File: src/rtl/alu_seq_pkg.sv
// Shared encodings for the ALU command sequencer: opcodes, ALU input-select
// codes, FSM states and command-word field positions.
package alu_seq_pkg;

    localparam logic [2:0] OP_AND   = 3'd0;
    localparam logic [2:0] OP_OR    = 3'd1;
    localparam logic [2:0] OP_NOT   = 3'd2;
    localparam logic [2:0] OP_XOR   = 3'd3;
    localparam logic [2:0] OP_ADD   = 3'd4;
    localparam logic [2:0] OP_SUB   = 3'd5;
    localparam logic [2:0] OP_MULT  = 3'd6;
    localparam logic [2:0] OP_CLEAR = 3'd7;

    localparam logic [2:0] IN_SEL_PERSIST = 3'b100;
    localparam logic [2:0] IN_SEL_LOAD    = 3'b010;
    localparam logic [2:0] IN_SEL_RESET   = 3'b001;

    typedef enum logic [1:0] {
        ST_IDLE  = 2'd0,
        ST_ISSUE = 2'd1,
        ST_CAPT  = 2'd2,
        ST_RESP  = 2'd3
    } seqState_t;

    // Command word layout: {use_acc, op, a, b}
    localparam int CMD_W           = 20;
    localparam int CMD_B_LSB       = 0;
    localparam int CMD_A_LSB       = 8;
    localparam int CMD_OP_LSB      = 16;
    localparam int CMD_USE_ACC_BIT = 19;

    // CLEAR (7) has no output-select bit, so it naturally maps to all zeros.
    function automatic logic [6:0] opOneHot(input logic [2:0] op);
        logic [6:0] oh;
        oh = '0;
        for (int k = 0; k < 7; k++) begin
            if (op == 3'(k)) oh[k] = 1'b1;
        end
        return oh;
    endfunction

endpackage

File: src/rtl/alu_op_sequencer_fifo.sv
// Command FIFO for the ALU sequencer: power-of-two depth, async reset,
// head word visible combinationally on rdData.
module alu_cmd_fifo #(
    parameter int DEPTH = 4,
    parameter int WIDTH = 20
) (
    input  logic                       clk,
    input  logic                       rst,
    input  logic                       push,
    input  logic                       pop,
    input  logic [WIDTH-1:0]           wrData,
    output logic [WIDTH-1:0]           rdData,
    output logic                       full,
    output logic                       empty,
    output logic [$clog2(DEPTH):0]     count
);

    localparam int AW = $clog2(DEPTH);
    localparam logic [AW:0] FULL_CNT = (AW + 1)'(DEPTH);

    logic [WIDTH-1:0] mem [DEPTH];
    logic [AW-1:0]    wrPtr;
    logic [AW-1:0]    rdPtr;
    logic [AW:0]      cnt;
    logic             doPush;
    logic             doPop;

    assign full   = (cnt == FULL_CNT);
    assign empty  = (cnt == '0);
    assign count  = cnt;
    assign rdData = mem[rdPtr];
    assign doPush = push && !full;
    assign doPop  = pop && !empty;

    always_ff @(posedge clk) begin
        if (doPush) mem[wrPtr] <= wrData;
    end

    // Pointers wrap naturally because DEPTH is a power of two.
    always_ff @(posedge clk or posedge rst) begin
        if (rst) begin
            wrPtr <= '0;
            rdPtr <= '0;
            cnt   <= '0;
        end else begin
            if (doPush) wrPtr <= wrPtr + 1'b1;
            if (doPop)  rdPtr <= rdPtr + 1'b1;
            case ({doPush, doPop})
                2'b10:   cnt <= cnt + 1'b1;
                2'b01:   cnt <= cnt - 1'b1;
                default: cnt <= cnt;
            endcase
        end
    end

endmodule

File: src/rtl/alu_op_sequencer.sv
// Front-end sequencer for the 8-bit accumulator ALU: queues commands, drives
// the ALU lines, captures the result and returns it over a valid/ready port.
//
//   state    | meaning
//   ---------+-----------------------------------------------------------
//   ST_IDLE  | waiting for a queued command; pops head and loads ALU lines
//   ST_ISSUE | ALU lines stable; ALU registers them at the end of this cycle
//   ST_CAPT  | ALU result valid; capture result/ovf and shadow accumulator
//   ST_RESP  | res_valid high until res_ready
module alu_op_sequencer
    import alu_seq_pkg::*;
#(
    parameter int DEPTH = 4
) (
    input  logic       clk,
    input  logic       rst,
    input  logic       cmd_valid,
    output logic       cmd_ready,
    input  logic [2:0] cmd_op,
    input  logic       cmd_use_acc,
    input  logic [7:0] cmd_a,
    input  logic [7:0] cmd_b,
    output logic [7:0] alu_num1,
    output logic [7:0] alu_num2,
    output logic [2:0] alu_in_sel,
    output logic [6:0] alu_out_sel,
    input  logic [7:0] alu_result,
    input  logic       alu_ovf,
    output logic       res_valid,
    input  logic       res_ready,
    output logic [7:0] res_data,
    output logic       res_ovf,
    output logic       busy
);

    seqState_t               state;
    logic [CMD_W-1:0]        cmdWord;
    logic [CMD_W-1:0]        fifoHead;
    logic                    fifoFull;
    logic                    fifoEmpty;
    logic [$clog2(DEPTH):0]  fifoCount;
    logic                    fifoPush;
    logic                    fifoPop;
    logic                    headUseAcc;
    logic [2:0]              headOp;
    logic [7:0]              headA;
    logic [7:0]              headB;
    logic [2:0]              issueOp;
    logic [7:0]              accReg;
    logic [7:0]              captData;

    assign cmdWord   = {cmd_use_acc, cmd_op, cmd_a, cmd_b};
    assign cmd_ready = !fifoFull;
    assign fifoPush  = cmd_valid && cmd_ready;
    assign fifoPop   = (state == ST_IDLE) && !fifoEmpty;
    assign busy      = (state != ST_IDLE) || (fifoCount != '0);

    assign headUseAcc = fifoHead[CMD_USE_ACC_BIT];
    assign headOp     = fifoHead[CMD_OP_LSB +: 3];
    assign headA      = fifoHead[CMD_A_LSB +: 8];
    assign headB      = fifoHead[CMD_B_LSB +: 8];

    assign captData = (issueOp == OP_CLEAR) ? 8'h00 : alu_result;

    alu_cmd_fifo #(
        .DEPTH (DEPTH),
        .WIDTH (CMD_W)
    ) u_fifo (
        .clk    (clk),
        .rst    (rst),
        .push   (fifoPush),
        .pop    (fifoPop),
        .wrData (cmdWord),
        .rdData (fifoHead),
        .full   (fifoFull),
        .empty  (fifoEmpty),
        .count  (fifoCount)
    );

    always_ff @(posedge clk or posedge rst) begin
        if (rst) begin
            state       <= ST_IDLE;
            issueOp     <= OP_AND;
            accReg      <= '0;
            alu_num1    <= '0;
            alu_num2    <= '0;
            alu_in_sel  <= IN_SEL_LOAD;
            alu_out_sel <= '0;
            res_valid   <= 1'b0;
            res_data    <= '0;
            res_ovf     <= 1'b0;
        end else begin
            case (state)
                ST_IDLE: begin
                    // ALU lines only ever change here, on the way into ISSUE.
                    if (!fifoEmpty) begin
                        issueOp     <= headOp;
                        alu_num1    <= headUseAcc ? accReg : headA;
                        alu_num2    <= headB;
                        alu_in_sel  <= (headOp == OP_CLEAR) ? IN_SEL_RESET : IN_SEL_LOAD;
                        alu_out_sel <= opOneHot(headOp);
                        state       <= ST_ISSUE;
                    end
                end
                ST_ISSUE: begin
                    alu_in_sel <= IN_SEL_LOAD;
                    state      <= ST_CAPT;
                end
                ST_CAPT: begin
                    res_data  <= captData;
                    accReg    <= captData;
                    res_ovf   <= (issueOp == OP_MULT) && alu_ovf;
                    res_valid <= 1'b1;
                    state     <= ST_RESP;
                end
                ST_RESP: begin
                    if (res_ready) begin
                        res_valid <= 1'b0;
                        state     <= ST_IDLE;
                    end
                end
                default: state <= ST_IDLE;
            endcase
        end
    end

endmodule

File: config.mk
export PLATFORM = asap7
export DESIGN_NAME = alu_op_sequencer
export DESIGN_NICKNAME = d
export VERILOG_FILES = /design/src/rtl/alu_seq_pkg.sv /design/src/rtl/alu_op_sequencer_fifo.sv /design/src/rtl/alu_op_sequencer.sv
export SDC_FILE = /design/constraint.sdc
export NUM_CORES = 1
export LEC_CHECK = 0
export ABC_CLOCK_PERIOD_IN_PS = 530
export BUFFER_PORTS_ARGS = -buffer_cell BUFx3_ASAP7_75t_R
export CAP_MARGIN = 5
export CELL_PAD_IN_SITES_DETAIL_PLACEMENT = 1
export CELL_PAD_IN_SITES_GLOBAL_PLACEMENT = 1
export CORE_MARGIN = 2
export CORE_UTILIZATION = 40
export CORNER = TC
export DETAILED_ROUTE_END_ITERATION = 8
export HOLD_SLACK_MARGIN = 8.0
export MAX_ROUTING_LAYER = M5
export PLACE_DENSITY_LB_ADDON = 0.1
export SYNTH_ARGS = -nofsm -noshare
export SYNTH_HDL_FRONTEND = slang
export SYNTH_HIERARCHICAL = 1
export SYNTH_MINIMUM_KEEP_SIZE = 0
export SYNTH_SLANG_ARGS = --single-unit
File: constraint.sdc
# times in ps, capacitances in fF
create_clock -name clk -period 530 [get_ports clk]
set_input_delay 106 -clock clk [delete_from_list [all_inputs] [get_ports clk]]
set_output_delay 106 -clock clk [all_outputs]
set_load 0.5 [all_outputs]
File: asap7_excerpts/config.mk
# Some lines of asap7/config.mk
# The design's config.mk overrides what is set with ?=.
export DONT_USE_CELLS          = *x1p*_ASAP7* *xp*_ASAP7*
export DONT_USE_CELLS          += SDF* ICG*
export PLACE_DENSITY ?= 0.60
export MIN_ROUTING_LAYER       ?= M2
export MIN_CLK_ROUTING_LAYER   ?= M4
export MAX_ROUTING_LAYER       ?= M7
File: asap7_excerpts/tech.lef
# Some lines of asap7/lef/asap7_tech_1x_201209.lef
LAYER M1
  TYPE ROUTING ;
  DIRECTION VERTICAL ;
  PITCH 0.036 ;
  WIDTH 0.018 ;
END M1
LAYER M2
  TYPE ROUTING ;
  DIRECTION HORIZONTAL ;
  WIDTH 0.018 ;
  PITCH 0.045 0.036 ;
END M2
LAYER M3
  TYPE ROUTING ;
  DIRECTION VERTICAL ;
  PITCH 0.036 ;
  WIDTH 0.018 ;
END M3
LAYER M4
  TYPE ROUTING ;
  DIRECTION HORIZONTAL ;
  PITCH 0.048 ;
  WIDTH 0.024 ;
END M4
LAYER M5
  TYPE ROUTING ;
  DIRECTION VERTICAL ;
  PITCH 0.048 ;
  WIDTH 0.024 ;
END M5
LAYER M6
  TYPE ROUTING ;
  DIRECTION HORIZONTAL ;
  PITCH 0.064 ;
  WIDTH 0.032 ;
END M6
LAYER M7
  TYPE ROUTING ;
  DIRECTION VERTICAL ;
  PITCH 0.064 ;
  WIDTH 0.032 ;
  TYPE ROUTING ;
  DIRECTION VERTICAL ;
END M7
# Some lines of asap7/lef/asap7sc7p5t_28_R_1x_220121a.lef
SITE asap7sc7p5t
  CLASS CORE ;
  SIZE 0.054 BY 0.270 ;
END asap7sc7p5t
File: asap7_excerpts/setRC.tcl
# Some lines of asap7/setRC.tcl
# Resistance in kohm and capacitance in fF, per um of wire. Final timing uses extracted values instead.
set_layer_rc -layer M2 -resistance 4.62311E-02 -capacitance 1.84542E-01
set_layer_rc -layer M3 -resistance 3.63251E-02 -capacitance 1.53955E-01
set_layer_rc -layer M4 -resistance 2.03083E-02 -capacitance 1.89434E-01
set_layer_rc -layer M5 -resistance 1.93005E-02 -capacitance 1.71593E-01
set_layer_rc -layer M6 -resistance 1.18619E-02 -capacitance 1.76146E-01
set_layer_rc -layer M7 -resistance 1.25311E-02 -capacitance 1.47030E-01
set_wire_rc -signal -resistance 3.23151E-02 -capacitance 1.73323E-01
set_wire_rc -clock -resistance 5.13971E-02 -capacitance 1.44549E-01
File: asap7_excerpts/cells.lib
/* An excerpt, not the whole library; the values are those that the flow read. Cells: for some kinds
   of gate, the type with the most instances after synthesis (run 1). It also covers part of the
   worst setup path after layout (run 1). Some of that path's arcs have their delay table, with only
   the index points near the path's slews and loads. All files have the units and conditions of the
   first. Other cells, attributes and tables are omitted. */
/* asap7/lib/NLDM/asap7sc7p5t_AO_RVT_TT_nldm_211120.lib.gz */
library (asap7sc7p5t_AO_RVT_TT_nldm_211120) {
  delay_model : table_lookup;
  capacitive_load_unit (1,ff);
  leakage_power_unit : "1pW";
  time_unit : "1ps";
  voltage_unit : "1V";
  nom_temperature : 25;
  nom_voltage : 0.7;
  operating_conditions (PVT_0P7V_25C) {
    process : 1;
    temperature : 25;
    voltage : 0.7;
  }
  cell (AO21x2_ASAP7_75t_R) {
    area : 0.10206;
    leakage_power () {
      value : 173.034;
    }
    pin (Y) {
      direction : output;
      function : "(A1 * A2) + (B)";
      max_capacitance : 92.16;
    }
    pin (A1) {
      direction : input;
      capacitance : 0.556339;
    }
    pin (A2) {
      direction : input;
      capacitance : 0.5718;
    }
    pin (B) {
      direction : input;
      capacitance : 0.572446;
    }
  }
}
/* asap7/lib/NLDM/asap7sc7p5t_INVBUF_RVT_TT_nldm_220122.lib.gz */
library (asap7sc7p5t_INVBUF_RVT_TT_nldm_211120) {
  lu_table_template (delay_template_7x7_x1) {
    variable_1 : input_net_transition;
    variable_2 : total_output_net_capacitance;
  }
  cell (BUFx3_ASAP7_75t_R) {
    area : 0.08748;
    pin (Y) {
      direction : output;
      function : "A";
      max_capacitance : 92.16;
      timing () {
        related_pin : "A";
        timing_sense : positive_unate;
        timing_type : combinational;
        cell_rise (delay_template_7x7_x1) {
          index_1 ("5, 10, 20, 40");
          index_2 ("1.44, 2.88");
          values ( \
            "15.3359, 17.743", \
            "17.108, 19.5031", \
            "20.3993, 22.7706", \
            "25.6271, 28.069" \
          );
        }
      }
    }
    pin (A) {
      direction : input;
      capacitance : 0.62959;
    }
  }
  cell (INVx1_ASAP7_75t_R) {
    area : 0.04374;
    leakage_power () {
      value : 51.1588;
    }
    pin (Y) {
      direction : output;
      function : "!A";
      max_capacitance : 46.08;
    }
    pin (A) {
      direction : input;
      capacitance : 0.619928;
    }
  }
}
/* asap7/lib/NLDM/asap7sc7p5t_SEQ_RVT_TT_nldm_220123.lib */
library (asap7sc7p5t_SEQ_RVT_TT_nldm_220123) {
  lu_table_template (delay_template_7x7) {
    variable_1 : input_net_transition;
    variable_2 : total_output_net_capacitance;
  }
  cell (DFFASRHQNx1_ASAP7_75t_R) {
    area : 0.37908;
    pin (QN) {
      direction : output;
      function : "IQN";
      max_capacitance : 46.08;
      timing () {
        related_pin : "CLK";
        timing_sense : non_unate;
        timing_type : rising_edge;
        cell_fall (delay_template_7x7) {
          index_1 ("5, 10, 20");
          index_2 ("5.76, 11.52");
          values ( \
            "80.6453, 102.26", \
            "82.3745, 103.994", \
            "85.7377, 107.359" \
          );
        }
      }
    }
    pin (CLK) {
      direction : input;
      capacitance : 0.462899;
    }
    pin (D) {
      direction : input;
      capacitance : 0.561679;
    }
    pin (RESETN) {
      direction : input;
      capacitance : 0.73979;
    }
    pin (SETN) {
      direction : input;
      capacitance : 1.07945;
    }
    ff (IQN,IQNN) {
      clear : "!SETN";
      clocked_on : "CLK";
      next_state : "!D";
      preset : "!RESETN";
    }
  }
  cell (DFFHQNx1_ASAP7_75t_R) {
    area : 0.2916;
    leakage_power () {
      value : 229.737;
    }
    pin (QN) {
      direction : output;
      function : "IQN";
      max_capacitance : 46.08;
    }
    pin (CLK) {
      direction : input;
      capacitance : 0.474736;
    }
    pin (D) {
      direction : input;
      capacitance : 0.558822;
    }
    ff (IQN,IQNN) {
      clocked_on : "CLK";
      next_state : "!D";
    }
  }
}
/* asap7/lib/NLDM/asap7sc7p5t_SIMPLE_RVT_TT_nldm_211120.lib.gz */
library (asap7sc7p5t_SIMPLE_RVT_TT_nldm_211120) {
  lu_table_template (delay_template_7x7_x1) {
    variable_1 : input_net_transition;
    variable_2 : total_output_net_capacitance;
  }
  cell (NAND2x1_ASAP7_75t_R) {
    area : 0.08748;
    leakage_power () {
      value : 91.2355;
    }
    pin (Y) {
      direction : output;
      function : "(!A) + (!B)";
      max_capacitance : 46.08;
    }
    pin (A) {
      direction : input;
      capacitance : 0.990183;
    }
    pin (B) {
      direction : input;
      capacitance : 0.990331;
    }
  }
  cell (NAND2x2_ASAP7_75t_R) {
    area : 0.1458;
    pin (Y) {
      direction : output;
      function : "(!A) + (!B)";
      max_capacitance : 92.16;
      timing () {
        related_pin : "A";
        timing_sense : negative_unate;
        timing_type : combinational;
        cell_rise (delay_template_7x7_x1) {
          index_1 ("20, 40, 80, 160");
          index_2 ("5.76, 11.52, 23.04, 46.08");
          values ( \
            "24.5359, 36.0475, 58.9927, 104.532", \
            "32.0861, 43.7188, 66.3631, 112.205", \
            "43.8463, 58.3173, 81.7271, 126.992", \
            "60.3941, 80.5302, 110.895, 157.637" \
          );
        }
      }
    }
    pin (A) {
      direction : input;
      capacitance : 1.92205;
    }
    pin (B) {
      direction : input;
      capacitance : 2.03952;
    }
  }
  cell (NOR2x1_ASAP7_75t_R) {
    area : 0.08748;
    leakage_power () {
      value : 82.0628;
    }
    pin (Y) {
      direction : output;
      function : "(!A * !B)";
      max_capacitance : 46.08;
    }
    pin (A) {
      direction : input;
      capacitance : 1.00136;
    }
    pin (B) {
      direction : input;
      capacitance : 1.01718;
    }
  }
  cell (OR4x1_ASAP7_75t_R) {
    area : 0.10206;
    pin (Y) {
      direction : output;
      function : "(A) + (B) + (C) + (D)";
      max_capacitance : 46.08;
      timing () {
        related_pin : "D";
        timing_sense : positive_unate;
        timing_type : combinational;
        cell_rise (delay_template_7x7_x1) {
          index_1 ("80, 160");
          index_2 ("0.72, 1.44");
          values ( \
            "31.056, 34.2735", \
            "39.4698, 42.8443" \
          );
        }
      }
    }
    pin (A) {
      direction : input;
      capacitance : 0.596175;
    }
    pin (B) {
      direction : input;
      capacitance : 0.551855;
    }
    pin (C) {
      direction : input;
      capacitance : 0.547777;
    }
    pin (D) {
      direction : input;
      capacitance : 0.567232;
    }
  }
}
== Use of the excerpt's cells after synthesis (run 1) ==
{| class="wikitable"
|+ Cells by type
! cell !! number !! area (µm²)
|-
| INVx1 || 90 || 3.937
|-
| DFFHQNx1 || 80 || 23.328
|-
| AO21x2 || 59 || 6.022
|-
| NOR2x1 || 53 || 4.636
|-
| DFFASRHQNx1 || 47 || 17.817
|-
| NAND2x1 || 47 || 4.112
|-
| BUFx3 || 17 || 1.487
|-
| NAND2x2 || 2 || 0.292
|-
| OR4x1 || 1 || 0.102
|-
| other types (23) || 262 || 27.031
|-
| total || 658 || 88.763
|}

== Slew, load and delay along the final worst setup path (run 1) ==
Loads are pin plus wire capacitance. Wire resistance can move a delay away from a plain table lookup.

* Path kind: flip-flop to output port
* Clock arrival at the launching flip-flop: 83.4 ps

{| class="wikitable"
|+ Arcs
! cell !! timing arc !! transitions !! wire delay to the input (ps) !! input slew (ps) !! fanout !! load capacitance (fF) !! arc delay (ps)
|-
| DFFASRHQNx1 || CLK->QN || rise->fall || 0.0 || 15.5 || 8 || 7.10 || 88.6
|-
| NAND2x2 || A->Y || fall->rise || 1.2 || 68.1 || 29 || 21.15 || 71.4
|-
| OR4x1 || D->Y || rise->rise || 5.0 || 112.5 || 1 || 1.04 || 35.9
|-
| BUFx3 || A->Y || rise->rise || 0.1 || 14.6 || 1 || 0.68 || 17.4
|}

* Arrival: 303.0 ps
* Required time: 424.0 ps
* Path slack: 121.0 ps

==> flow_metrics.tcl, run 1 <==
set metrics [dict create \
    first_pass_iters 4 \
    finalSetupViolCount 0 \
    async_flop_share 0.3701 \
    yosys.area.top_type "DFFHQNx1" \
    vias_per_cell 6.608 \
    cp_top_family "simple AND/OR/NAND/NOR gates" \
    synth_seq_cells 127 \
    cts_root_buf "BUFx4" \
    drv_cap 0 \
    fin_crit_sh 0.7717 \
    worst_setup_path_end_kind "output pin" \
    start_util 0.4115 \
    worstHoldPathType "in -> reg" \
    synth_top_area_share 0.2628 \
    vias 5762 \
    outcome "finished, final reports clean" \
    hold_viol_final 0 \
    syn-mean-instance-area_sq_um 0.1349 \
    synth_cell_type_count 32 \
    yosysMostFrequentCell "INVx1" \
    setup_tns_ps 0 \
    clockBufferDepth 2 \
    core_area_sq_um 215.7 \
    antenna_cells 0 \
    worst_ep_required_time_ps 424 \
    slew_violations 0 \
    period_minus_slack_ps 409.0 \
    grt.total_usage 0.08250 \
    globalplace.congestion 0.5829 \
    post_cts_resized 0 \
    rsz0062_at_grt "no" \
    cts-buffers-inserted 17 \
    p_leak_nw 77.94 \
    final.fill_count 1415 \
    h-tree-depth 4 \
    slew_headroom 0.4042 \
    cpMaxStageDelayCell "DFFASRHQNx1" \
    grt_pass1_wl_um 2952 \
    drc 0 \
    top_level_ports 71 \
    ys_top_cells_by_area "DFFHQNx1 26%, DFFASRHQNx1 20%, AO21x2 6.8%" \
    postCtsSetupRepairBufs 0 \
    cts_tree "built" \
    path_buf_inv 1 \
    fp.dieArea_sq_um 357.1 \
    grt_max_degree 42 \
    areaGrowthSynthToFinish_pct 13.85 \
    die-width_um 18.90 \
    slowest_delay_ps 89 \
    peakVddDrop_v 0.004460 \
    utilization 0.4684 \
    drt_iter0_drc 99 \
    cts-hold-fix-buffers 0 \
    dp_hpwl_um 1322 \
    postSynthCellCount 658 \
    synth.top_cells.by_count "90 x INVx1, 80 x DFFHQNx1, 59 x AO21x2" \
    path_cells "NAND2x2 > OR4x1 > BUFx3" \
    clk_latency_ps 84 \
    finalWirelength_um 1844 \
    max_freq_mhz 2445 \
    drt-wirelength-per-cell_um 2.115 \
    rows 54 \
    overflow 0 \
    ys_seq_area_frac 0.4635 \
    port_buffers 69 \
    cts.sink_count 127 \
    grt_pass1_vias 5785 \
    nets 784 \
    rrSetupSlack_ps 124 \
    drive_above_1_share 0.3325 \
    worstMarginPinSlew_ps 190.7 \
    syn_area_sq_um 88.76 \
    ys.flop_type "DFFHQNx1" \
    die_height_um 18.90 \
    cts.reportedPaths.clkPinSlew_ps 15 \
    finalClockSkew_ps 5.148 \
    antenna_left 0 \
    yosysWarnings 33 \
    worstSetupPathType "reg -> out" \
    p_per_area_mw_per_mm2 17160 \
    critPathLaunchType "flop" \
    critPathArrivalTime_ps 303 \
    path_max_fanout 29 \
]
==> logic make-up after synthesis <==
| group | synth area share |
|---|---|
| buffers and inverters | 0.1069 |
| DFF | 0.4635 |
| and+or+nand+nor | 0.1725 |
| AOI/OAI and AO/OA | 0.2447 |
| xor gates and xnor gates | 0.01084 |
| other | 0.001478 |
==> layout by cell type, fill, tap and decap left out, types with 2 or more instances in the layout <==
| cell | count |
|---|---|
| AO22x1 | 9 |
| BUFx10 | 18 |
| OR3x1 | 13 |
| OA211x2 | 27 |
| DFFASRHQNx1 | 47 |
| XOR2x2 | 2 |
| AO21x2 | 59 |
| NOR2x1 | 53 |
| INVx3 | 5 |
| AO21x1 | 54 |
| DFFHQNx1 | 80 |
| TIEHIx1 | 47 |
| NAND2x1 | 47 |
| OA21x2 | 42 |
| OAI21x1 | 7 |
| NAND2x2 | 2 |
| AND2x2 | 5 |
| OR5x1 | 6 |
| XNOR2x2 | 4 |
| AOI21x1 | 11 |
| INVx6 | 2 |
| BUFx6f | 2 |
| BUFx3 | 76 |
| AND3x1 | 41 |
| BUFx24 | 2 |
| INVx1 | 90 |
==> metrics by stage <==
stage	power (mW)	setup WS, ps	cell area [sq um]	hold slack (ps)	cells
6_report	1.734	121.0	101.1	30.48	872
5_1_grt	1.802	104.0	101.1	24.08	872
4_1_cts	1.750	117.9	101.1	27.17	872
3_5_place_dp	1.424	127.3	95.32	57.02	840
3_3_place_gp	1.409	137.1	95.32	56.64	840
2_1_floorplan	1.328	223.8	90.73	54.79	703
==> path summary, 6_finish.rpt <==
kind,to,startpoint,cells after the start
min in group asynchronous,u_fifo/rdPtr[1],rst,2
hold reg to reg,alu_out_sel[2],alu_out_sel[2],1
setup reg to reg,u_fifo/mem[1][0],u_fifo/count[0],7
setup / recovery,busy,state[0],3
hold / removal,state[0],res_ready,2
max in group asynchronous,alu_in_sel[1],rst,3
==> power by group <==
group	switching, mW	internal, mW
combinational	0.377	0.408
clock	0.124	0.203
sequential	0.100	0.522
total	0.601	1.13
==> cell type report <==
cell class / count / area [sq um] / share of cell area
Clock buffer: 23 / 4.943 / 0.04891
Clock inverter: 9 / 0.7873 / 0.007791
Inverter: 91 / 3.995 / 0.03953
Multi-Input combinational cell: 388 / 38.00 / 0.3760
Sequential cell: 127 / 41.14 / 0.4072
Tap cell: 108 / 3.149 / 0.03116
Tie cell: 48 / 2.100 / 0.02078
Timing Repair Buffer: 78 / 6.940 / 0.06868
==> sequential cells by signal, indices dropped and copies added (netlist names) <==
signal / count
accReg: 8
alu_in_sel: 2
alu_num1: 8
alu_num2: 8
alu_out_sel: 7
issueOp: 3
res_ovf: 1
res_valid: 1
state: 2
u_fifo/count: 3
u_fifo/mem: 80
u_fifo/rdPtr: 2
u_fifo/wrPtr: 2
==> worst reg2reg max path, delay by kind of cell (launching register included) <==
kind,cells,stage delay (ps)
DFF,1,84
and+or+nand+nor,4,178
buffers and inverters,1,17
AOI/OAI and AO/OA,2,112
==> layer usage <==
metal | vias to the layer above | wire, um | global-route usage
M1 | 2308 | - | -
M4 | 63 | 85 | 0.02088
M2 | 3211 | 767 | 0.1356
M3 | 180 | 928 | 0.1321
M6 | 0 | 0 | -
M7 | - | 0 | -
M5 | 0 | 63 | 0.01914
Note: power is estimated with default switching activity, not from simulation.
==> run 2: changes to the inputs <==
--- a/config.mk
+++ b/config.mk
@@ -5,7 +5,7 @@
 export SDC_FILE = /design/constraint.sdc
 export NUM_CORES = 1
 export LEC_CHECK = 0
-export ABC_CLOCK_PERIOD_IN_PS = 530
+export ABC_CLOCK_PERIOD_IN_PS = 405
 export BUFFER_PORTS_ARGS = -buffer_cell BUFx3_ASAP7_75t_R
 export CAP_MARGIN = 5
 export CELL_PAD_IN_SITES_DETAIL_PLACEMENT = 1
==> constraint.sdc (replaced) <==
# times in ps, capacitances in fF
create_clock -name clk -period 405 [get_ports clk]
set_input_delay 81 -clock clk [delete_from_list [all_inputs] [get_ports clk]]
set_output_delay 81 -clock clk [all_outputs]
set_load 0.5 [all_outputs]
==> flow_metrics.tcl, run 2 (synthesized netlist as in run 1, its figures left out) <==
set metrics [dict create \
    grt_pass1_vias 6046 \
    cts.reportedPaths.clkPinSlew_ps 14 \
    internal-power_mw 1.491 \
    postCtsSetupRepairBufs 0 \
    wl_m2_um 780 \
    layout.cells.non_filler 882 \
    dr_wl_m4_um 88 \
    antenna_left 0 \
    overflow 0 \
    design_area_sq_um 101.9 \
    drv_cap 0 \
    fin_crit_sh 0.8759 \
    globalplace.congestion 0.5901 \
    clockBufferDepth 2 \
    critPathArrivalTime_ps 429 \
    worstHoldPathType "in -> async" \
    cts.sink_count 127 \
    final_cell_mix "90 x INVx1, 83 x BUFx3, 80 x DFFHQNx1" \
    rows 54 \
    rsz0062_at_grt "no" \
    p_leak_nw 79.29 \
    worstSetupPathType "reg -> reg" \
    p_per_area_mw_per_mm2 22340 \
    setup_tns_ps 0 \
    place_inst 849 \
    die_height_um 18.90 \
    cts-buffers-inserted 17 \
    final_common_cell "INVx1" \
    grt.total_usage 0.08512 \
    grt_pass1_wl_um 3050 \
    fp.dieArea_sq_um 357.1 \
    seqPwrFrac 0.349 \
    hold_viol_final 0 \
    vias 5839 \
    drt_iter0_drc 83 \
    worstMarginPinSlew_ps 184.4 \
    largest_reg_flops 80 \
    vias_per_cell 6.620 \
    wl_m3_um 979 \
    slew_headroom 0.4238 \
    outcome "finished, final reports clean" \
    worst_ep_required_time_ps 479 \
    swShare 0.3449 \
    port_buffers 69 \
    cts_root_buf "BUFx4" \
    finalWirelength_um 1906 \
    dp_hpwl_um 1357 \
    max_freq_mhz 2819 \
    cts_tree "built" \
    post_cts_resized 0 \
    p_comb_frac 0.467 \
    finalClockSkew_ps 5.148 \
    nets 794 \
    clk_latency_ps 82 \
    die-width_um 18.90 \
    largest_register "u_fifo/mem" \
    clkPwrFrac 0.183 \
    detailed_place.area_sq_um 96.23 \
    first_pass_iters 3 \
    core_area_sq_um 215.7 \
    utilization 0.4722 \
    grt_max_degree 47 \
    drc 0 \
    top_level_ports 71 \
    drt-wirelength-per-cell_um 2.161 \
    p_switching_mw 0.7848 \
    peakVddDrop_v 0.004365 \
    drive_above_1_share 0.3411 \
    path_max_fanout 40 \
    start_util 0.4115 \
    critPathLaunchType "flop" \
    period_minus_slack_ps 354.7 \
    antenna_cells 0 \
    areaGrowthSynthToFinish_pct 14.77 \
    h-tree-depth 4 \
    finalSetupViolCount 0 \
    worst_setup_path_end_kind "flop" \
    slew_violations 0 \
]
run 2: changes by cell type in the layout (fill, tap and decap cells not counted), sizes merged:
cell,before,now
BUF,101,114
INV,100,97
run 2: metrics by stage:
stage / setup WS [ps] / power, mW / hold WS (ps)
floorplan: 98.84 / 1.738 / 54.79
global placement: 71.58 / 1.860 / 56.57
detailed placement: 65.54 / 1.877 / 57.01
CTS: 59.08 / 2.293 / 8.997
global route: 36.15 / 2.365 / 8.234
finish: 50.26 / 2.276 / 11.67
run 2: final cells by class:
class,instances,area (sq um)
Fill cell,1423,113.9
Sequential cell,127,41.14
Multi-Input combinational cell,388,38.00
Timing Repair Buffer,88,7.917
Clock buffer,26,5.088
Inverter,91,3.995
Tap cell,108,3.149
Tie cell,48,2.100
Clock inverter,6,0.4811
run 2: worst paths after layout:
| kind | slack, ps | endpoint | startpoint | cells past startpoint |
|---|---|---|---|---|
| max | 50 | u_fifo/mem[0][5] | u_fifo/count[0] | 9 |
| min in group clk | 17 | accReg[0] | alu_result[0] | 2 |
| max in group asynchronous | 259 | alu_out_sel[5] | rst | 3 |
| max reg2reg | 50 | u_fifo/mem[0][5] | u_fifo/count[0] | 9 |
| min | 12 | u_fifo/rdPtr[0] | rst | 2 |
| min reg2reg | 56 | alu_out_sel[0] | alu_out_sel[0] | 1 |
run 2: per-layer routing:
| metal | GRT usage | up-vias | part of all wire |
|---|---|---|---|
| M3 | 0.1385 | 171 | 0.51 |
| M5 | 0.01925 | 0 | 0.030 |
| M4 | 0.01991 | 66 | 0.046 |
| M6 | - | 0 | 0 |
| M2 | 0.1391 | 3274 | 0.41 |
| M1 | - | 2328 | - |
| M7 | - | - | 0 |
run 2: power groups by stage:
| stage | Clock [mW] | Combinational (mW) | Sequential, mW |
|---|---|---|---|
| after floorplan | 0 | 0.948 | 0.790 |
| after detailed placement | 0 | 1.07 | 0.808 |
| final | 0.417 | 1.06 | 0.795 |
| after global routing | 0.434 | 1.12 | 0.806 |
| after global placement | 0 | 1.05 | 0.805 |
| after CTS | 0.422 | 1.07 | 0.797 |
run 2: worst max-delay path: stages, from the launching register on:
cell and delay (ps):
DFFASRHQNx1 85, NAND2x2 31, NOR2x1 25, INVx1 17
AND2x2 30, AND2x2 24, OA211x2 28, BUFx6f 31
NOR2x1 23, AO21x2 28
run 2: timing repair:
| item | CTS | global route |
|---|---|---|
| hold buffers | 1 | 0 |
| endpoints found under the hold margin | 1 | 0 |
| endpoints found under the setup margin | 0 | 0 |
==> run 3: changes to the inputs <==
--- a/config.mk
+++ b/config.mk
@@ -5,7 +5,7 @@
 export SDC_FILE = /design/constraint.sdc
 export NUM_CORES = 1
 export LEC_CHECK = 0
-export ABC_CLOCK_PERIOD_IN_PS = 405
+export ABC_CLOCK_PERIOD_IN_PS = 330
 export BUFFER_PORTS_ARGS = -buffer_cell BUFx3_ASAP7_75t_R
 export CAP_MARGIN = 5
 export CELL_PAD_IN_SITES_DETAIL_PLACEMENT = 1
@@ -14,7 +14,7 @@
 export CORE_UTILIZATION = 40
 export CORNER = TC
 export DETAILED_ROUTE_END_ITERATION = 8
-export HOLD_SLACK_MARGIN = 8.0
+export HOLD_SLACK_MARGIN = 5.0
 export MAX_ROUTING_LAYER = M5
 export PLACE_DENSITY_LB_ADDON = 0.1
 export SYNTH_ARGS = -nofsm -noshare
==> constraint.sdc (replaced) <==
# times in ps, capacitances in fF
create_clock -name clk -period 330 [get_ports clk]
set_input_delay 66 -clock clk [delete_from_list [all_inputs] [get_ports clk]]
set_output_delay 66 -clock clk [all_outputs]
set_load 0.5 [all_outputs]
==> flow_metrics.tcl, run 3 (synthesized netlist as in run 1, its figures left out) <==
set metrics [dict create \
    outcome "finished, final reports clean" \
    path_cells "NAND2x2 > NOR2x2 > INVx1 > AND2x2 > AND2x2 > OA211x2 > BUFx10 > NOR2x1 > AO21x2" \
    first_pass_iters 3 \
    grt_pass1_wl_um 3031 \
    peakVddDrop_v 0.006690 \
    hold_viol_final 0 \
    areaGrowthSynthToFinish_pct 17.66 \
    cts-buffers-inserted 17 \
    vias_per_cell 6.621 \
    slew_violations 0 \
    fp.dieArea_sq_um 357.1 \
    utilization 0.4841 \
    drive_above_1_share 0.3693 \
    drt_iter0_drc 117 \
    critPathLaunchType "flop" \
    vias 6058 \
    path_max_fanout 40 \
    p_leak_nw 81.93 \
    worstMarginPinSlew_ps 140.0 \
    holdWs_ps 11.83 \
    min_from "cmd_a[5]" \
    clk_latency_ps 83 \
    finalWirelength_um 1928 \
    rows 54 \
    drc 0 \
    slowest_delay_ps 79 \
    antenna_left 0 \
    largest_reg_flops 80 \
    worstSetupPathType "reg -> reg" \
    finalClockSkew_ps 4.900 \
    rr_startpoint "u_fifo/count[1]" \
    antenna_cells 0 \
    final_common_cell "INVx1" \
    final.fill_count 1462 \
    grt.total_usage 0.08537 \
    cpMaxStageDelayCell "DFFASRHQNx1" \
    start_util 0.4115 \
    globalplace.congestion 0.5916 \
    worst_ep_required_time_ps 406 \
    setup_tns_ps 0 \
    core_area_sq_um 215.7 \
    die_height_um 18.90 \
    max_freq_mhz 3152 \
    cts_tree "built" \
    drt-wirelength-per-cell_um 2.107 \
    worst_setup_path_end_kind "flop" \
    grt_max_degree 42 \
    port_buffers 69 \
    wl_m3_um 955 \
    cts_root_buf "BUFx4" \
    top_level_ports 71 \
    largest_register "u_fifo/mem" \
    dp_hpwl_um 1369 \
    wl_m2_um 811 \
    clockBufferDepth 2 \
    rsz0062_at_grt "no" \
    overflow 0 \
    nets 827 \
    cts.sink_count 127 \
    worstHoldPathType "in -> reg" \
    critPathArrivalTime_ps 393 \
    p_per_area_mw_per_mm2 26970 \
    setup.worst_path.start "u_fifo/count[1]" \
    slew_headroom 0.5624 \
    drv_cap 0 \
    grt_pass1_vias 5934 \
    cts.reportedPaths.clkPinSlew_ps 15 \
    fin_crit_sh 0.9615 \
    critPathMostFrequentCell "AND2x2" \
    dr_wl_m4_um 99 \
    h-tree-depth 4 \
    die-width_um 18.90 \
    period_minus_slack_ps 317.3 \
    total_power_mw 2.817 \
    finalSetupViolCount 0 \
    final_cell_mix "90 x INVx1, 87 x BUFx3, 80 x DFFHQNx1" \
]
## run 3: cell types whose count changed in the layout (fill, tap and decap cells not counted), sizes merged
cell | previous run | this run
BUF | 114 | 147
## run 3: power by group
group	internal [mW]	leakage, nW	total [mW]	switching [mW]
logic	0.694	47.5	1.34	0.647
registers	0.838	26.6	0.974	0.135
clock network	0.312	7.81	0.501	0.190
## run 3: repair_timing
action,in CTS,in global routing
hold buffers,11,17
gates resized for setup,0,3
setup endpoints to repair,1,24
endpoints found under the hold margin,16,30
setup buffers,1,0
pin swaps,0,1
## run 3: area by class of cell
class	count	area, sq um	area share
Tap cell	108	3.149	0.03015
Clock inverter	6	0.4957	0.004747
Inverter	91	3.995	0.03825
Sequential cell	127	41.14	0.3940
Multi-Input combinational cell	388	38.05	0.3644
Clock buffer	26	4.943	0.04733
Tie cell	48	2.100	0.02010
Timing Repair Buffer	121	10.56	0.1011
## run 3: critical path: cells and delay by family (launching register included)
kind / cells / cell delay [ps]
simple gates: 5 / 114
flops: 1 / 79
compound gates: 2 / 55
buf+inv: 2 / 47
## run 3: final timing paths
kind,slack [ps],endpoint,cells after the start
min in group asynchronous,13,u_fifo/wrPtr[1],3
min reg2reg,56,alu_out_sel[6],1
max in group asynchronous,207,alu_in_sel[1],4
max,13,u_fifo/mem[0][7],9
min,12,u_fifo/mem[2][13],2
max reg2reg,13,u_fifo/mem[0][7],9
## run 3: metal layers
metal  vias to the layer above  global-route usage  part of all wire
M1                        2394                   -                 -
M2                        3407              0.1439              0.42
M3                         196              0.1325              0.50
M4                          61             0.02250             0.051
M5                           0             0.02046             0.032
M6                           0                   -                 0
M7                           -                   -                 0
## run 3: through the flow
step                      setup WS, ps  instance area (sq um)  instances
final                            12.71                  104.4        915
after global routing            0.1889                  104.4        915
after CTS                        9.263                  103.1        898
after detailed placement         14.23                  96.72        854
after global placement           21.52                  96.72        854
after floorplan                  23.84                  90.73        703
